The PDK used here is ASAP7 with modified .lib files: the timing, capacitance and power values were changed, while the .lef, .gds and wire RC files are unchanged. All results below are for the modified .lib, and differ from what the original PDK gives.

===== config.mk =====
export PLATFORM = asap7
export DESIGN_NAME = assert_monitor
export DESIGN_NICKNAME = d
export VERILOG_FILES = /design/src/rtl/assert_monitor.sv
export SDC_FILE = /design/constraint.sdc
export NUM_CORES = 1
export LEC_CHECK = 0
export ABC_AREA = 1
export BUFFER_PORTS_ARGS = -buffer_cell BUFx2_ASAP7_75t_R
export CORE_MARGIN = 0.5
export CORE_UTILIZATION = 53
export CORNER = TC
export CTS_BUF_LIST = BUFx4_ASAP7_75t_R BUFx8_ASAP7_75t_R BUFx16f_ASAP7_75t_R
export CTS_CLUSTER_SIZE = 25
export DETAILED_ROUTE_END_ITERATION = 10
export PLACE_DENSITY_LB_ADDON = 0.25
export SKIP_LAST_GASP = 1
export SLEW_MARGIN = 20
export SYNTH_ARGS = -nofsm -noshare
export SYNTH_HDL_FRONTEND = slang
export SYNTH_SLANG_ARGS = --single-unit
export TC_NLDM_LIB_FILES = /design/modified/asap7sc7p5t_AO_RVT_TT_nldm_211120.lib /design/modified/asap7sc7p5t_INVBUF_RVT_TT_nldm_220122.lib /design/modified/asap7sc7p5t_OA_RVT_TT_nldm_211120.lib /design/modified/asap7sc7p5t_SIMPLE_RVT_TT_nldm_211120.lib /design/modified/asap7sc7p5t_SEQ_RVT_TT_nldm_220123.lib

===== constraint.sdc =====
# times in ps, capacitances in fF
create_clock -name clk -period 970 [get_ports clk]
set_input_delay 194 -clock clk [delete_from_list [all_inputs] [get_ports clk]]
set_output_delay 194 -clock clk [all_outputs]
set_load 2 [all_outputs]

===== src/rtl/assert_monitor.sv =====
// Clocked self-check collector: gathers NUM_CHECKS pass/fail strobes per cycle into
// sticky error flags, saturating counters and a first-failure capture.
module assert_monitor #(
  parameter int NUM_CHECKS   = 2,
  parameter int CNT_WIDTH    = 8,
  parameter bit STOP_ON_FAIL = 1'b0,
  localparam int ID_W        = (NUM_CHECKS > 1) ? $clog2(NUM_CHECKS) : 1
) (
  input  logic                  clk,
  input  logic                  rst_n,
  input  logic                  enable,
  input  logic                  clear,
  input  logic [NUM_CHECKS-1:0] chk_valid,
  input  logic [NUM_CHECKS-1:0] chk_pass,
  output logic                  error,
  output logic [NUM_CHECKS-1:0] fail_mask,
  output logic [CNT_WIDTH-1:0]  pass_count,
  output logic [CNT_WIDTH-1:0]  fail_count,
  output logic                  first_fail_valid,
  output logic [ID_W-1:0]       first_fail_id,
  output logic                  frozen
);

  // Sum width leaves room for a full-width increment so saturation is decided before any wrap.
  localparam int PC_W  = $clog2(NUM_CHECKS + 1);
  localparam int SUM_W = CNT_WIDTH + PC_W;
  localparam logic [CNT_WIDTH-1:0] CNT_MAX = '1;

  typedef enum logic [1:0] {IDLE, RUN, FROZEN} state_t;

  state_t                state;
  logic                  accept;
  logic [NUM_CHECKS-1:0] fail_vec;
  logic [NUM_CHECKS-1:0] pass_vec;
  logic [PC_W-1:0]       fail_pop;
  logic [PC_W-1:0]       pass_pop;
  logic [ID_W-1:0]       low_id;
  logic [SUM_W-1:0]      fail_sum;
  logic [SUM_W-1:0]      pass_sum;
  logic [CNT_WIDTH-1:0]  fail_next;
  logic [CNT_WIDTH-1:0]  pass_next;

  always_comb begin
    // NOTE: every combinational output gets a default first so no path can infer a latch.
    accept   = (state == RUN) && enable && !clear;
    fail_vec = '0;
    pass_vec = '0;
    fail_pop = '0;
    pass_pop = '0;
    low_id   = '0;
    if (accept) begin
      fail_vec = chk_valid & ~chk_pass;
      pass_vec = chk_valid & chk_pass;
    end
    // Scanning downward leaves the lowest failing index as the final assignment.
    for (int i = NUM_CHECKS - 1; i >= 0; i--) begin
      if (fail_vec[i]) low_id = ID_W'(i);
      fail_pop = fail_pop + PC_W'(fail_vec[i]);
      pass_pop = pass_pop + PC_W'(pass_vec[i]);
    end
    fail_sum  = SUM_W'(fail_count) + SUM_W'(fail_pop);
    pass_sum  = SUM_W'(pass_count) + SUM_W'(pass_pop);
    fail_next = (fail_sum > SUM_W'(CNT_MAX)) ? CNT_MAX : fail_sum[CNT_WIDTH-1:0];
    pass_next = (pass_sum > SUM_W'(CNT_MAX)) ? CNT_MAX : pass_sum[CNT_WIDTH-1:0];
  end

  always_ff @(posedge clk) begin
    // NOTE: sequential state uses non-blocking assignments so every register sees pre-edge values.
    if (!rst_n) begin
      state            <= IDLE;
      error            <= 1'b0;
      fail_mask        <= '0;
      pass_count       <= '0;
      fail_count       <= '0;
      first_fail_valid <= 1'b0;
      first_fail_id    <= '0;
      frozen           <= 1'b0;
    end else begin
      unique case (state)
        IDLE: begin
          if (enable) state <= RUN;
        end
        RUN: begin
          if (!enable) begin
            state <= IDLE;
          end else if (STOP_ON_FAIL && accept && (|fail_vec)) begin
            state  <= FROZEN;
            frozen <= 1'b1;
          end
        end
        FROZEN: begin
          if (clear) begin
            state  <= IDLE;
            frozen <= 1'b0;
          end
        end
        default: begin
          state  <= IDLE;
          frozen <= 1'b0;
        end
      endcase

      if (clear) begin
        error            <= 1'b0;
        fail_mask        <= '0;
        pass_count       <= '0;
        fail_count       <= '0;
        first_fail_valid <= 1'b0;
        first_fail_id    <= '0;
      end else if (accept) begin
        error      <= error | (|fail_vec);
        fail_mask  <= fail_mask | fail_vec;
        fail_count <= fail_next;
        pass_count <= pass_next;
        if (!first_fail_valid && (|fail_vec)) begin
          first_fail_valid <= 1'b1;
          first_fail_id    <= low_id;
        end
      end
    end
  end

endmodule


===== asap7_excerpts/config.mk =====
# Excerpt of asap7/config.mk
# The design's config.mk overrides what is set with ?=.
export DONT_USE_CELLS          = *x1p*_ASAP7* *xp*_ASAP7*
export DONT_USE_CELLS          += SDF* ICG*
export MIN_ROUTING_LAYER       ?= M2
export MIN_CLK_ROUTING_LAYER   ?= M4
export MAX_ROUTING_LAYER       ?= M7

===== asap7_excerpts/tech.lef =====
# Excerpt of asap7/lef/asap7_tech_1x_201209.lef
LAYER M1
  TYPE ROUTING ;
  DIRECTION VERTICAL ;
  PITCH 0.036 ;
  WIDTH 0.018 ;
END M1
LAYER M2
  TYPE ROUTING ;
  DIRECTION HORIZONTAL ;
  WIDTH 0.018 ;
  PITCH 0.045 0.036 ;
END M2
LAYER M3
  TYPE ROUTING ;
  DIRECTION VERTICAL ;
  PITCH 0.036 ;
  WIDTH 0.018 ;
END M3
LAYER M4
  TYPE ROUTING ;
  DIRECTION HORIZONTAL ;
  PITCH 0.048 ;
  WIDTH 0.024 ;
END M4
LAYER M5
  TYPE ROUTING ;
  DIRECTION VERTICAL ;
  PITCH 0.048 ;
  WIDTH 0.024 ;
END M5
LAYER M6
  TYPE ROUTING ;
  DIRECTION HORIZONTAL ;
  PITCH 0.064 ;
  WIDTH 0.032 ;
END M6
LAYER M7
  TYPE ROUTING ;
  DIRECTION VERTICAL ;
  PITCH 0.064 ;
  WIDTH 0.032 ;
  TYPE ROUTING ;
  DIRECTION VERTICAL ;
END M7
# Excerpt of asap7/lef/asap7sc7p5t_28_R_1x_220121a.lef
SITE asap7sc7p5t
  CLASS CORE ;
  SIZE 0.054 BY 0.270 ;
END asap7sc7p5t

===== asap7_excerpts/setRC.tcl =====
# Excerpt of asap7/setRC.tcl
# kohm/um and fF/um, for estimates until the routed wires are extracted.
set_layer_rc -layer M2 -resistance 4.62311E-02 -capacitance 1.84542E-01
set_layer_rc -layer M3 -resistance 3.63251E-02 -capacitance 1.53955E-01
set_layer_rc -layer M4 -resistance 2.03083E-02 -capacitance 1.89434E-01
set_layer_rc -layer M5 -resistance 1.93005E-02 -capacitance 1.71593E-01
set_layer_rc -layer M6 -resistance 1.18619E-02 -capacitance 1.76146E-01
set_layer_rc -layer M7 -resistance 1.25311E-02 -capacitance 1.47030E-01
set_wire_rc -signal -resistance 3.23151E-02 -capacitance 1.73323E-01
set_wire_rc -clock -resistance 5.13971E-02 -capacitance 1.44549E-01

===== asap7_excerpts/modified/cells.lib =====
/* modified .lib (not the original values) */
/* Excerpt of the modified library that the flow read. Cells: for some kinds of gate, the type with
   the most total area after synthesis of run 1. It also covers part of the worst setup path after
   synthesis of run 1. Some of that path's arcs have their delay table, with only the index points
   near the path's slews and loads. Where several tables fit an arc's edges, the slowest sets its
   delay; tables that set no delay on this path are left out. Further tables are examples, with
   their first few index points only. All files have the units and conditions of the first. Other
   cells, attributes and tables are omitted. */
/* /design/modified/asap7sc7p5t_AO_RVT_TT_nldm_211120.lib (modified) */
library (asap7sc7p5t_AO_RVT_TT_nldm_211120) {
  delay_model : table_lookup;
  capacitive_load_unit (1,ff);
  leakage_power_unit : "1pW";
  time_unit : "1ps";
  voltage_unit : "1V";
  nom_voltage : 0.7;
  lu_table_template (delay_template_7x7_x1) {
    variable_1 : input_net_transition;
    variable_2 : total_output_net_capacitance;
  }
  cell (AOI21x1_ASAP7_75t_R) {
    area : 0.11664;
    leakage_power () {
      value : 203.134;
    }
    pin (Y) {
      direction : output;
      function : "(!A1 * !B) + (!A2 * !B)";
      max_capacitance : 23.04;
      timing () {
        related_pin : "A1";
        timing_sense : negative_unate;
        timing_type : combinational;
        cell_rise (delay_template_7x7_x1) {
          index_1 ("20, 40, 80");
          index_2 ("0.36, 0.72");
          values ( \
            "13.6228, 15.8234", \
            "16.8293, 19.5211", \
            "21.1824, 24.718" \
          );
        }
      }
    }
    pin (A1) {
      direction : input;
      capacitance : 0.85664;
    }
    pin (A2) {
      direction : input;
      capacitance : 0.741733;
    }
    pin (B) {
      direction : input;
      capacitance : 0.873465;
    }
  }
}
/* /design/modified/asap7sc7p5t_INVBUF_RVT_TT_nldm_220122.lib (modified) */
library (asap7sc7p5t_INVBUF_RVT_TT_nldm_211120) {
  lu_table_template (delay_template_7x7_x1) {
    variable_1 : input_net_transition;
    variable_2 : total_output_net_capacitance;
  }
  cell (BUFx3_ASAP7_75t_R) {
    area : 0.08748;
    leakage_power () {
      value : 286.49;
    }
    pin (Y) {
      direction : output;
      function : "A";
      max_capacitance : 92.16;
      timing () {
        related_pin : "A";
        timing_sense : positive_unate;
        timing_type : combinational;
        cell_rise (delay_template_7x7_x1) {
          index_1 ("5, 10, 20");
          index_2 ("1.44, 2.88");
          values ( \
            "13.1889, 15.259", \
            "14.7129, 16.7727", \
            "17.5434, 19.5827" \
          );
        }
      }
    }
    pin (A) {
      direction : input;
      capacitance : 0.541447;
    }
  }
  cell (INVx1_ASAP7_75t_R) {
    area : 0.04374;
    leakage_power () {
      value : 107.433;
    }
    pin (Y) {
      direction : output;
      function : "!A";
      max_capacitance : 46.08;
      timing () {
        related_pin : "A";
        timing_sense : negative_unate;
        timing_type : combinational;
        cell_fall (delay_template_7x7_x1) {
          index_1 ("20, 40");
          index_2 ("0.72, 1.44");
          values ( \
            "13.4411, 17.7878", \
            "17.6478, 23.7041" \
          );
        }
      }
    }
    pin (A) {
      direction : input;
      capacitance : 0.51454;
    }
  }
}
/* /design/modified/asap7sc7p5t_OA_RVT_TT_nldm_211120.lib (modified) */
library (asap7sc7p5t_OA_RVT_TT_nldm_211120) {
  lu_table_template (delay_template_7x7_x1) {
    variable_1 : input_net_transition;
    variable_2 : total_output_net_capacitance;
  }
  power_lut_template (power_template_7x7_x1) {
    variable_1 : input_transition_time;
    variable_2 : total_output_net_capacitance;
  }
  cell (OAI21x1_ASAP7_75t_R) {
    area : 0.11664;
    leakage_power () {
      value : 231.14;
    }
    pin (Y) {
      direction : output;
      function : "(!A1 * !A2) + (!B)";
      max_capacitance : 46.08;
      timing () {
        related_pin : "A1";
        timing_sense : negative_unate;
        timing_type : combinational;
        cell_rise (delay_template_7x7_x1) {
          index_1 ("5, 10");
          index_2 ("0.72, 1.44, 2.88");
          values ( \
            "7.95533, 10.1497, 14.5046", \
            "9.12342, 11.3398, 15.7222" \
          );
        }
      }
      internal_power () {
        related_pin : "B";
        when : "(!A1 * A2)";
        rise_power (power_template_7x7_x1) {
          index_1 ("5, 10");
          index_2 ("0.72, 1.44, 2.88");
          values ( \
            "0.326415, 0.329921, 0.335555", \
            "0.316908, 0.323257, 0.325565" \
          );
        }
      }
    }
    pin (A1) {
      direction : input;
      capacitance : 1.01228;
    }
    pin (A2) {
      direction : input;
      capacitance : 0.866772;
    }
    pin (B) {
      direction : input;
      capacitance : 1.13813;
    }
  }
}
/* /design/modified/asap7sc7p5t_SIMPLE_RVT_TT_nldm_211120.lib (modified) */
library (asap7sc7p5t_SIMPLE_RVT_TT_nldm_211120) {
  lu_table_template (delay_template_7x7_x1) {
    variable_1 : input_net_transition;
    variable_2 : total_output_net_capacitance;
  }
  power_lut_template (power_template_7x7_x1) {
    variable_1 : input_transition_time;
    variable_2 : total_output_net_capacitance;
  }
  cell (AND3x1_ASAP7_75t_R) {
    area : 0.08748;
    leakage_power () {
      value : 129.98;
    }
    pin (Y) {
      direction : output;
      function : "(A * B * C)";
      max_capacitance : 46.08;
      timing () {
        related_pin : "A";
        timing_sense : positive_unate;
        timing_type : combinational;
        cell_rise (delay_template_7x7_x1) {
          index_1 ("5, 10");
          index_2 ("0.72, 1.44, 2.88");
          values ( \
            "26.9409, 31.5933, 39.5497", \
            "28.5348, 33.2453, 41.1103" \
          );
        }
      }
    }
    pin (A) {
      direction : input;
      capacitance : 0.536677;
    }
    pin (B) {
      direction : input;
      capacitance : 0.503244;
    }
    pin (C) {
      direction : input;
      capacitance : 0.502584;
    }
  }
  cell (FAx1_ASAP7_75t_R) {
    area : 0.20412;
    leakage_power () {
      value : 314.04;
    }
    pin (CON) {
      direction : output;
      function : "(!A * !B) + (!A * !CI) + (!B * !CI)";
      max_capacitance : 46.08;
      timing () {
        related_pin : "CI";
        timing_sense : negative_unate;
        timing_type : combinational;
        when : "(!A * B)";
        cell_rise (delay_template_7x7_x1) {
          index_1 ("10, 20, 40, 80");
          index_2 ("1.44, 2.88, 5.76");
          values ( \
            "21.2196, 30.5926, 49.3178", \
            "23.7659, 33.1261, 51.8183", \
            "29.1788, 38.5434, 57.1175", \
            "38.2613, 49.3835, 68.1258" \
          );
        }
      }
    }
    pin (SN) {
      direction : output;
      function : "(A * B * !CI) + (A * !B * CI) + (!A * B * CI) + (!A * !B * !CI)";
      max_capacitance : 46.08;
    }
    pin (A) {
      direction : input;
      capacitance : 1.38849;
    }
    pin (B) {
      direction : input;
      capacitance : 1.5175;
    }
    pin (CI) {
      direction : input;
      capacitance : 1.13579;
    }
  }
  cell (NAND2x1_ASAP7_75t_R) {
    area : 0.08748;
    leakage_power () {
      value : 131.379;
    }
    pin (Y) {
      direction : output;
      function : "(!A) + (!B)";
      max_capacitance : 46.08;
      timing () {
        related_pin : "B";
        timing_sense : negative_unate;
        timing_type : combinational;
        cell_rise (delay_template_7x7_x1) {
          index_1 ("40, 80");
          index_2 ("1.44, 2.88");
          values ( \
            "25.664, 34.0703", \
            "34.994, 46.382" \
          );
        }
      }
      internal_power () {
        related_pin : "B";
        rise_power (power_template_7x7_x1) {
          index_1 ("5, 10, 20");
          index_2 ("0.72, 1.44");
          values ( \
            "0.255941, 0.266123", \
            "0.245872, 0.253849", \
            "0.235912, 0.241981" \
          );
        }
      }
    }
    pin (A) {
      direction : input;
      capacitance : 0.901067;
    }
    pin (B) {
      direction : input;
      capacitance : 0.901201;
    }
  }
  cell (NOR2x2_ASAP7_75t_R) {
    area : 0.1458;
    leakage_power () {
      value : 311.839;
    }
    pin (Y) {
      direction : output;
      function : "(!A * !B)";
      max_capacitance : 92.16;
    }
    pin (A) {
      direction : input;
      capacitance : 2.00802;
    }
    pin (B) {
      direction : input;
      capacitance : 2.13286;
    }
  }
  cell (NOR3x2_ASAP7_75t_R) {
    area : 0.2916;
    pin (Y) {
      direction : output;
      function : "(!A * !B * !C)";
      max_capacitance : 92.16;
      timing () {
        related_pin : "C";
        timing_sense : negative_unate;
        timing_type : combinational;
        cell_fall (delay_template_7x7_x1) {
          index_1 ("40, 80, 160");
          index_2 ("1.44, 2.88, 5.76");
          values ( \
            "30.5198, 34.7908, 42.3394", \
            "41.4701, 47.2486, 57.1642", \
            "57.1908, 64.8839, 77.732" \
          );
        }
      }
    }
    pin (A) {
      direction : input;
      capacitance : 2.76936;
    }
    pin (B) {
      direction : input;
      capacitance : 2.70831;
    }
    pin (C) {
      direction : input;
      capacitance : 2.49837;
    }
  }
  cell (TIELOx1_ASAP7_75t_R) {
    area : 0.04374;
    leakage_power () {
      value : 3.77475;
    }
    pin (L) {
      direction : output;
      function : "0";
    }
  }
  cell (XOR2x2_ASAP7_75t_R) {
    area : 0.16038;
    leakage_power () {
      value : 435.517;
    }
    pin (Y) {
      direction : output;
      function : "(A * !B) + (!A * B)";
      max_capacitance : 92.16;
      timing () {
        related_pin : "A";
        timing_sense : positive_unate;
        timing_type : combinational;
        when : "!B";
        cell_rise (delay_template_7x7_x1) {
          index_1 ("5, 10");
          index_2 ("1.44, 2.88, 5.76");
          values ( \
            "16.1261, 18.861, 23.5482", \
            "16.9706, 19.7037, 24.3908" \
          );
        }
      }
    }
    pin (A) {
      direction : input;
      capacitance : 1.03134;
    }
    pin (B) {
      direction : input;
      capacitance : 1.08867;
    }
  }
}
/* /design/modified/asap7sc7p5t_SEQ_RVT_TT_nldm_220123.lib (modified) */
library (asap7sc7p5t_SEQ_RVT_TT_nldm_220123) {
  lu_table_template (delay_template_7x7) {
    variable_1 : input_net_transition;
    variable_2 : total_output_net_capacitance;
  }
  power_lut_template (passive_power_template_7x1) {
    variable_1 : input_transition_time;
  }
  cell (DFFHQNx1_ASAP7_75t_R) {
    area : 0.2916;
    leakage_power () {
      value : 542.179;
    }
    pin (QN) {
      direction : output;
      function : "IQN";
      max_capacitance : 46.08;
      timing () {
        related_pin : "CLK";
        timing_sense : non_unate;
        timing_type : rising_edge;
        cell_rise (delay_template_7x7) {
          index_1 ("5, 10");
          index_2 ("0.72, 1.44");
          values ( \
            "37.9773, 41.9244", \
            "39.3752, 43.3267" \
          );
        }
      }
    }
    pin (CLK) {
      direction : input;
      capacitance : 0.465241;
      internal_power () {
        when : "(!D * !QN)";
        fall_power (passive_power_template_7x1) {
          index_1 ("5, 10, 20");
          values ( \
            "0.682866, 0.678782, 0.671762" \
          );
        }
      }
    }
    pin (D) {
      direction : input;
      capacitance : 0.547646;
    }
    ff (IQN,IQNN) {
      clocked_on : "CLK";
      next_state : "!D";
    }
  }
}

(results with the modified .lib)
* The excerpt's cells in the synthesized netlist of run 1
** Instances and area
- DFFHQNx1 :: number 22, area 6.415 sq um
- OAI21x1 :: number 21, area 2.449 sq um
- NAND2x1 :: number 19, area 1.662 sq um
- AOI21x1 :: number 14, area 1.633 sq um
- XOR2x2 :: number 9, area 1.443 sq um
- NOR2x2 :: number 8, area 1.166 sq um
- INVx1 :: number 20, area 0.875 sq um
- NOR3x2 :: number 2, area 0.583 sq um
- BUFx3 :: number 5, area 0.437 sq um
- FAx1 :: number 2, area 0.408 sq um
- AND3x1 :: number 2, area 0.175 sq um
- TIELOx1 :: number 1, area 0.044 sq um
- types not in the excerpt (13) :: number 44, area 4.855 sq um
- all cells :: number 169, area 22.147 sq um

* Worst setup path after synthesis of run 1, arc by arc
Ideal clock, no wire load.
** Start of the path
- Path type :: input -> register
- Arrival at the input port :: 194.0 ps
** Arcs
- INVx4 :: timing arc A -> Y, edge in and out fall -> rise, input slew 0.0 ps, fanout 1, output load 2.77 fF, arc delay 6.1 ps, output arrival 200.1 ps
- NOR3x2 :: timing arc A -> Y, edge in and out rise -> fall, input slew 9.2 ps, fanout 7, output load 8.11 fF, arc delay 28.8 ps, output arrival 229.0 ps
- NAND2x2 :: timing arc B -> Y, edge in and out fall -> rise, input slew 53.2 ps, fanout 4, output load 3.14 fF, arc delay 29.8 ps, output arrival 258.7 ps
- INVx1 :: timing arc A -> Y, edge in and out rise -> fall, input slew 32.6 ps, fanout 1, output load 1.14 fF, arc delay 19.2 ps, output arrival 278.0 ps
- FAx1 :: timing arc CI -> CON, edge in and out fall -> rise, input slew 20.8 ps, fanout 3, output load 5.60 fF, arc delay 51.0 ps, output arrival 329.0 ps
- NOR3x2 :: timing arc C -> Y, edge in and out rise -> fall, input slew 94.5 ps, fanout 4, output load 5.06 fF, arc delay 58.4 ps, output arrival 387.3 ps
- NAND2x1 :: timing arc B -> Y, edge in and out fall -> rise, input slew 60.0 ps, fanout 2, output load 1.92 fF, arc delay 33.7 ps, output arrival 421.0 ps
- NOR2x1 :: timing arc B -> Y, edge in and out rise -> fall, input slew 37.5 ps, fanout 1, output load 0.86 fF, arc delay 20.8 ps, output arrival 441.8 ps
- AOI21x1 :: timing arc A1 -> Y, edge in and out fall -> rise, input slew 25.7 ps, fanout 1, output load 0.55 fF, arc delay 15.8 ps, output arrival 457.5 ps
** At the end point
- Arrival :: 457.5 ps
- Data required time :: 952.8 ps
- Setup slack :: 495.3 ps

(results with the modified .lib)
==> metrics.txt, run 1 <==
Total Routing Usage GR=7.72%; # DRC=0; Sink Count=22; DP HPWL=259 um; FF-to-FF End=fail_count[5]$_SDFFE_PP0P_; synth unique cells=25; pre-CTS setup slack=400 ps; TritonRoute pass-1 iters=2; number of antenna diodes=0; Tcrit/Tclk final=53.2%; critical setup path kind=in -> reg; Mapped Cells=169; flops & latches, synth=22; sequential-to-total area share from yosys stat=29.0%; sw power=0.0116 mW; worst-skew pair later-pin latency=45 ps; Startpoint Class=primary input; R2R cell count=8; CP dominant cell by count=NOR3x2; GR Overflow Total=0; Worst Hold Class=reg -> reg; Synth Cell Area=22.1 um^2; Slowest cell on crit path=NOR3x2; port buffer count=28; 1st-iter DRT viols=11; worst path cell trace=BUFx2 > INVx4 > NOR3x2 > NAND2x2 > INVx1 > FAx1 > NOR3x2 > NAND2x1 > NOR2x1 > AOI21x1; Setup TNS=0 ps; Final Hold Vio Count=0; max-slew violation count=0; design area=25.1 um^2; Post-Synthesis Mean Instance Area=0.131 um^2; synth top area cells=DFFHQNx1, OAI21x1, NAND2x1; P per Cell Area=2030 nW/um^2; synthesized net count=179; Layout Skew=2.30 ps; first-pass GRT wire length=568 um; M4 usage=2.14%; Worst setup EP type=flip-flop; CP peak stage delay=60 ps; Power Internal=0.0394 mW; Sw Share=22.7%; Final setup viols=0; Placement Rows=23; ANT nets after route=0; Hold Path Cell Cnt=1; CP Data Required Time=1005 ps; Ports=30; Max FO, Critical Path=16; Worst Hold Endpoint=fail_count[6]$_SDFFE_PP0P_; top cell type by total area after synthesis=DFFHQNx1; worst-margin pin slew=135 ps; mean routed wirelength per cell=1.35 um; worst r2r src=state[0]$_SDFFE_PN0P_; Worst-path clk slew=22 ps; worst reg2reg setup slack=569 ps; Area Growth Syn to Fin=13.4%; vias per cell=5.62; core area=39.6 um^2; max cap viols=0; M2 GRT Util=17.4%; peak supply drop=0.000710 V; Die Y=7.46 um; combinational share of power=6.6%; RSZ-0062 raised after global routing=no; GPL Wtd Cong=0.500; H-tree depth=1; FMAX=1.94 GHz; # nets final=204; TritonCTS clock tree=done; Yosys warnings=1; P_leak=38.9 nW; fin worst setup slack=454 ps; Num CTS Buffers=3; Max Root-Sink Buffers=2; grt peak-use layer=M2; share of cells above drive strength 1=39.4%; die width=7.46 um; Layout Utilization=63.5%; Reg power frac=62.9%; Root Buffer=BUFx4; Max transition margin=57.8%; Hold Path Origin=fail_count[7]$_SDFFE_PP0P_; Placed Instance Area=24.7 um^2; vias in the first global route=1,374; Setup Fix Bufs, Post-CTS=0; via count=1,344; Hold-fix buffers, CTS=0; wirelength, routed=323 um; final worst path period need=516 ps; Synth top area share=29.0%; M3 Use GR=15.8%; post-cts sizing count=0; WP data arrival=550 ps; largest net degree at the start of global routing=17; die area=55.7 um^2; fraction of power consumed by the clock network=30.5%; status=complete, no violations; starting density of the core=56.0%
==> metal layers <==
layer | routed length (um) | part of all wire (%) | up-vias
M2 | 135 | 42 | 728
M6 | 0 | 0 | 0
M4 | 17 | 5.3 | 17
M7 | 0 | 0 | -
M5 | 8 | 2.5 | 0
M3 | 161 | 50 | 49
M1 | - | - | 550
==> cell type report <==
cell class	instances	area (um^2)
fill	221	14.4
tie	1	0.0437
tap	46	1.34
multi-input combinational	102	13.0
timing repair buffer	28	2.04
clock buffer	3	0.306
clock inverter	1	0.0875
inverter	36	1.85
sequential	22	6.42
==> Yosys cell counts (all sizes together) <==
cell    number
OAI21       21
NOR2        18
OA21         2
AND2         1
AND3         2
BUF          8
FA           2
NAND3        8
DFFHQN      22
NAND2       21
INV         36
AO21         1
XOR2         9
TIELO        1
NOR3         3
AOI21       14
==> per-stage QoR <==
stage	power, mW	cells	hold WS (ps)
after global placement	0.0368	235	53.1
after floorplan	0.0358	169	51.8
after detailed placement	0.0368	235	55.6
after global routing	0.0520	239	57.7
final	0.0510	239	55.5
after CTS	0.0513	239	55.5
==> worst max-delay path, delay by kind of cell <==
family	cells	cell delay, ps
AND/OR/NAND/NOR	5	218
buffers and inverters	3	62
adder cells (fa/ha/maj)	1	54
AO/OA/AOI/OAI	1	19
==> power groups by stage <==
| stage | logic, mW | clock network, mW | registers (mW) |
|---|---|---|---|
| 2_1_floorplan | 0.00238 | 0 | 0.0334 |
| 3_3_place_gp | 0.00337 | 0 | 0.0334 |
| 3_5_place_dp | 0.00341 | 0 | 0.0334 |
| 4_1_cts | 0.00342 | 0.0158 | 0.0321 |
| 5_1_grt | 0.00355 | 0.0164 | 0.0321 |
| 6_report | 0.00339 | 0.0155 | 0.0321 |
==> registers in the layout, summed over array words and instances (netlist names) <==
signal            flops
pass_count            8
fail_count            8
state                 1
fail_mask             2
first_fail_valid      1
error                 1
first_fail_id         1
==> cell families (layout without fill, tap and decap cells) <==
group	Yosys count	after routing	share of synthesized area, %
buffers and inverters	44	68	12.0
adder cells (fa/ha/maj)	2	2	1.84
other	1	1	0.197
AO/OA/AOI/OAI	38	38	19.7
AND/OR/NAND/NOR	53	53	30.7
XOR/XNOR	9	9	6.52
flip-flops	22	22	29.0
==> cell usage in the layout (no fill, tap or decap) <==
cell,instances
BUFx2,28
DFFHQNx1,22
OAI21x1,21
INVx1,20
NAND2x1,19
INVx2,14
AOI21x1,14
NOR2x1,10
XOR2x2,9
NOR2x2,8
NAND3x2,4
NAND3x1,4
BUFx4,3
INVx4,2
NOR3x2,2
AND3x1,2
NAND2x2,2
OA21x2,2
FAx1,2
INVx3,1
AND2x2,1
AO21x1,1
NOR3x1,1
TIELOx1,1
==> worst max-delay path by stage <==
stage,from,end
after floorplan,enable,fail_count[5]$_SDFFE_PP0P_
after global placement,enable,fail_count[5]$_SDFFE_PP0P_
after detailed placement,enable,fail_count[5]$_SDFFE_PP0P_
after CTS,enable,fail_count[5]$_SDFFE_PP0P_
after global routing,enable,fail_count[5]$_SDFFE_PP0P_
final,enable,fail_count[5]$_SDFFE_PP0P_
Note: power is estimated with default switching activity, not from simulation.
==> inputs of run 2 (changes only) <==
==> constraint.sdc (replaced) <==
# times in ps, capacitances in fF
create_clock -name clk -period 475 [get_ports clk]
set_input_delay 95 -clock clk [delete_from_list [all_inputs] [get_ports clk]]
set_output_delay 95 -clock clk [all_outputs]
set_load 2 [all_outputs]
(results with the modified .lib)
==> run 2 against run 1 <==
Effect of this change: power up 100%; wire length fell by 1.9%; register-to-register slack worse by 470 ps; die area unchanged; via count fell by 2.0%; non-clock buffer count increased by 1; sequential share of layout area shrank 0.089 points; clock skew decreased by 0.085 ps; sequential power is 100% higher; first-iteration DRC count decreased by 91%; clock power increased by 100%; critical path depth is the same; critical endpoint unchanged.
==> metrics.txt, run 2 (synthesized netlist as in run 1, its figures left out) <==
P_leak=39.2 nW; DRT M2 WL=137 um; WP data arrival=429 ps; Root Buffer=BUFx4; fraction of power consumed by the clock network=30.4%; worst r2r src=state[0]$_SDFFE_PN0P_; ANT nets after route=0; CP delay by family, top=simple AND/OR/NAND/NOR gates; Max Root-Sink Buffers=2; Final setup viols=0; combinational share of power=6.7%; multi-input logic area=13.0 um^2; Power Internal=0.0805 mW; post-cts sizing count=0; die width=7.46 um; fin cells=240; Placement Rows=23; P per Cell Area=4130 nW/um^2; Tcrit/Tclk final=83.0%; FF/Latch Area=6.42 um^2; Layout Skew=2.22 ps; GPL Wtd Cong=0.496; Num CTS Buffers=3; peak supply drop=0.00154 V; TritonCTS clock tree=done; Worst Hold Endpoint=fail_count[6]$_SDFFE_PP0P_; Placed Cells=236; Ports=30; Worst-path clk slew=21 ps; CP dominant cell by count=NOR3x2; worst reg2reg setup slack=97 ps; mean routed wirelength per cell=1.32 um; first-pass GRT wire length=565 um; sw power=0.0235 mW; port buffer count=28; # nets final=205; Setup TNS=0 ps; Startpoint Class=primary input; wirelength, routed=317 um; Placed Instance Area=24.8 um^2; Sink Count=22; CP peak stage delay=62 ps; Routed M4 length=21 um; Die Y=7.46 um; worst path cell trace=BUFx2 > INVx4 > NOR3x2 > NAND2x2 > INVx1 > FAx1 > NOR3x2 > NAND2x1 > NOR2x1 > AOI21x1; H-tree depth=1; die area=55.7 um^2; FMAX=2.54 GHz; Reg power frac=62.9%; CP Data Required Time=509 ps; Slowest cell on crit path=NOR3x2; most common cell after layout, fill and taps aside=BUFx2; Sw Share=22.6%; design area=25.2 um^2; status=complete, no violations; worst-skew pair later-pin latency=45 ps; GR Overflow Total=0; top flop regs=fail_count x8, pass_count x8, fail_mask x2; 1st-iter DRT viols=1; Max FO, Critical Path=11; FF-to-FF End=fail_count[5]$_SDFFE_PP0P_; share of cells above drive strength 1=39.7%; vias per cell=5.49; starting density of the core=56.0%; Worst Hold Class=reg -> reg; critical setup path kind=in -> reg; Layout Utilization=63.7%; leading cell types in the layout, fill and taps excluded=BUFx2, DFFHQNx1, OAI21x1; FILL cells=226; worst-margin pin slew=109 ps; DP HPWL=257 um; WHS=55.3 ps; Area Growth Syn to Fin=13.8%; R2R cell count=8; RSZ-0062 raised after global routing=no; via count=1,317; max cap viols=0; final worst path period need=394 ps; Worst setup EP type=flip-flop; core area=39.6 um^2; largest net degree at the start of global routing=17; Max transition margin=65.9%; # DRC=0; Hold Path Origin=fail_count[7]$_SDFFE_PP0P_; Setup Fix Bufs, Post-CTS=0; Total Routing Usage GR=8.01%; Worst Path Buf+Inv=3; Hold-fix buffers, CTS=0; vias in the first global route=1,341; number of antenna diodes=0; Hold Path Cell Cnt=1; TritonRoute pass-1 iters=2; max-slew violation count=0; Final Hold Vio Count=0; WL M3=146 um
## run 2: through the flow
step | power (mW) | setup slack, ps
floorplan | 0.0731 | 99.3
global placement | 0.0752 | 37.7
detailed placement | 0.0752 | 28.5
CTS | 0.105 | 80.1
global route | 0.107 | 61.8
finish | 0.104 | 80.6
## run 2: layer usage
metal | vias to the layer above | track usage [%] | part of all wire, %
M7 | - | 0 | 0
M6 | 0 | 0 | 0
M5 | 0 | 3.19 | 3.8
M4 | 17 | 3.03 | 6.6
M3 | 58 | 14.9 | 46
M2 | 690 | 18.3 | 43
M1 | 552 | - | -
## run 2: how the worst max path moves through the flow
stage,slack [ps],depth (start not counted),to,startpoint
floorplan,99,9,fail_count[5]$_SDFFE_PP0P_,enable
global placement,38,10,fail_count[5]$_SDFFE_PP0P_,enable
detailed placement,28,10,fail_count[5]$_SDFFE_PP0P_,enable
CTS,80,10,fail_count[5]$_SDFFE_PP0P_,enable
global route,62,10,fail_count[5]$_SDFFE_PP0P_,enable
finish,81,10,fail_count[5]$_SDFFE_PP0P_,enable
## run 2: power groups by stage
stage,Sequential (mW),Clock [mW],Combinational (mW)
3_5_place_dp,0.0683,0,0.00699
3_3_place_gp,0.0682,0,0.00693
6_report,0.0655,0.0316,0.00695
2_1_floorplan,0.0682,0,0.00483
4_1_cts,0.0655,0.0323,0.00700
5_1_grt,0.0655,0.0340,0.00730
## run 2: area by class of cell
type / instances / share of cell area [%]
multi-input cells: 102 / 51.7
flip-flops and latches: 22 / 25.4
repair buffers: 29 / 8.44
inverters: 36 / 7.35
well taps: 46 / 5.32
clock buffers: 3 / 1.21
clock inverters: 1 / 0.347
tie cells: 1 / 0.174
==> inputs of run 3 (changes only) <==
--- a/config.mk
+++ b/config.mk
@@ -5,10 +5,10 @@
 export SDC_FILE = /design/constraint.sdc
 export NUM_CORES = 1
 export LEC_CHECK = 0
-export ABC_AREA = 1
+export ABC_AREA = 0
 export BUFFER_PORTS_ARGS = -buffer_cell BUFx2_ASAP7_75t_R
 export CORE_MARGIN = 0.5
-export CORE_UTILIZATION = 53
+export CORE_UTILIZATION = 48
 export CORNER = TC
 export CTS_BUF_LIST = BUFx4_ASAP7_75t_R BUFx8_ASAP7_75t_R BUFx16f_ASAP7_75t_R
 export CTS_CLUSTER_SIZE = 25
==> constraint.sdc (replaced) <==
# times in ps, capacitances in fF
create_clock -name clk -period 320 [get_ports clk]
set_input_delay 64 -clock clk [delete_from_list [all_inputs] [get_ports clk]]
set_output_delay 64 -clock clk [all_outputs]
set_load 2 [all_outputs]
(results with the modified .lib)
==> run 3 against run 2 <==
Effect of this change: the flow now finishes with violations (negative setup slack); register-to-register slack got worse by 100 ps; core utilization fell by 0.23 points; clock skew is 0.050 ps lower; sequential share of layout area increased by 5.7 points; count of clock-buffer cells in the layout unchanged; die area is 17% lower; power up 43%; synthesized area fell by 27%; via count decreased by 4.3%; design area down 18%; largest cell class unchanged; largest power group unchanged; highest routed layer unchanged.
==> metrics.txt, run 3 <==
Mapped Cells=135; peak supply drop=0.00449 V; port buffer count=28; CP Data Required Time=363 ps; Max Root-Sink Buffers=2; mean routed wirelength per cell=1.34 um; design area=20.6 um^2; Layout Skew=2.17 ps; synth top area cells=DFFHQNx1, INVx1, OR4x1; max cap viols=0; RSZ-0062 raised after global routing=yes; Ports=30; most frequent cell after synthesis=INVx1; status=finished with violations; sequential-to-total area share from yosys stat=39.5%; Sink Count=22; Die Y=6.82 um; CP delay by family, top=simple AND/OR/NAND/NOR gates; top cell type by total area after synthesis=DFFHQNx1; failing checks=negative setup slack; flops & latches, synth=22; CP peak stage delay=51 ps; 1st-iter DRT viols=29; CP dominant cell by count=OR4x1; Max transition margin=78.1%; largest net degree at the start of global routing=18; synthesized net count=145; GR Overflow Total=0; Hold-fix buffers, CTS=0; # DRC=0; worst path cell trace=NOR2x2 > AND4x1 > FAx1 > OR4x1 > OR5x1 > BUFx3 > OR4x1 > AND3x2; synth unique cells=23; ANT nets after route=0; fin worst setup slack=-3.91 ps; Max FO, Critical Path=5; Placement Rows=21; Slowest cell on crit path=DFFHQNx1; Startpoint Class=flip-flop; Root Buffer=BUFx4; P_leak=35.0 nW; worst-margin pin slew=70.0 ps; final worst path period need=324 ps; leading cell types in the layout, fill and taps excluded=BUFx2, INVx1, DFFHQNx1; Post-Synthesis Mean Instance Area=0.120 um^2; top cells by count, synth=INVx1, DFFHQNx1, OR4x1; most common cell after layout, fill and taps aside=BUFx2; vias in the first global route=1,155; FMAX=3.09 GHz; first-pass GRT wire length=481 um; top flop regs=fail_count x8, pass_count x8, fail_mask x2; die width=6.82 um; share of cells above drive strength 1=37.8%; post-cts sizing count=0; vias per cell=5.89; TritonRoute pass-1 iters=2; Final Hold Vio Count=0; Worst Hold Class=reg -> reg; dominant synthesized flop cell=DFFHQNx1; critical setup path kind=reg -> reg; wirelength, routed=286 um; DP HPWL=225 um; starting density of the core=50.0%; Num CTS Buffers=3; Final setup viols=3; Total Routing Usage GR=8.51%; worst-skew pair later-pin latency=44 ps; Synth async-reset ratio=0%; max-slew violation count=0; Worst setup EP type=flip-flop; core area=32.5 um^2; TritonCTS clock tree=done; P per Cell Area=7230 nW/um^2; GPL Wtd Cong=0.483; via count=1,261; Worst Path Buf+Inv=1; Worst-path clk slew=20 ps; Synth top area share=39.5%; Synth Cell Area=16.2 um^2; Tcrit/Tclk final=101%; die area=46.5 um^2; number of antenna diodes=0; WP data arrival=366 ps; # nets final=184; pre-CTS setup slack=-43.1 ps; Placed Instance Area=20.1 um^2; Yosys warnings=1; H-tree depth=1; Area Growth Syn to Fin=26.8%
## run 3: power by group
part           switching [mW]  total [mW]  internal, mW
logic                 0.00526     0.00995       0.00467
clock network          0.0230      0.0417        0.0187
registers            0.000334      0.0974        0.0970
total                  0.0285       0.149         0.120
## run 3: area by class of cell
| class | count | area (um^2) |
|---|---|---|
| fill | 182 | 11.9 |
| inverter | 27 | 1.20 |
| tie | 1 | 0.0437 |
| sequential | 22 | 6.42 |
| clock buffer | 3 | 0.306 |
| multi-input combinational | 74 | 7.89 |
| timing repair buffer | 45 | 3.53 |
| tap | 42 | 1.22 |
## run 3: path summary, 6_finish.rpt
kind | from | end | slack (ps) | cells past startpoint
worst min register to register | error$_SDFFE_PP0P_ | error$_SDFFE_PP0P_ | 45 | 1
worst max-delay path | state[0]$_SDFFE_PN0P_ | pass_count[6]$_SDFFE_PP0P_ | -4 | 8
worst min-delay path | error$_SDFFE_PP0P_ | error$_SDFFE_PP0P_ | 45 | 1
worst max register to register | state[0]$_SDFFE_PN0P_ | pass_count[6]$_SDFFE_PP0P_ | -4 | 8
## run 3: through the flow
step	cells	total power, mW	hold slack, ps	util, %	TNS [ps]
after detailed placement	209	0.111	45.7	62.0	-467
after CTS	213	0.150	45.6	63.2	-3.54
final	214	0.149	45.2	63.5	-5.57
after floorplan	135	0.106	43.4	-	-168
after global routing	214	0.152	45.2	63.5	-72.8
after global placement	209	0.111	44.8	62.0	-413
## run 3: routing by layer
| layer | routed length [um] | vias to the layer above | global-route usage [%] |
|---|---|---|---|
| M1 | - | 519 | - |
| M2 | 111 | 645 | 19.8 |
| M3 | 134 | 80 | 17.1 |
| M4 | 30 | 17 | 1.72 |
| M5 | 9 | 0 | 3.10 |
| M6 | 0 | 0 | 0 |
| M7 | 0 | - | 0 |
## run 3: cell families after synthesis
logic type	synth area share [%]
compound gates	19.3
other cells	0.269
fa+ha+maj	2.51
simple gates	24.1
xor+xnor	1.97
buf+inv	12.4
flops	39.5
## run 3: timing repair
item / in CTS / in global routing
setup buffers: 1 / 1
pin swaps: 12 / 4
gates cloned: 0 / 0
setup endpoints to repair: 8 / 9
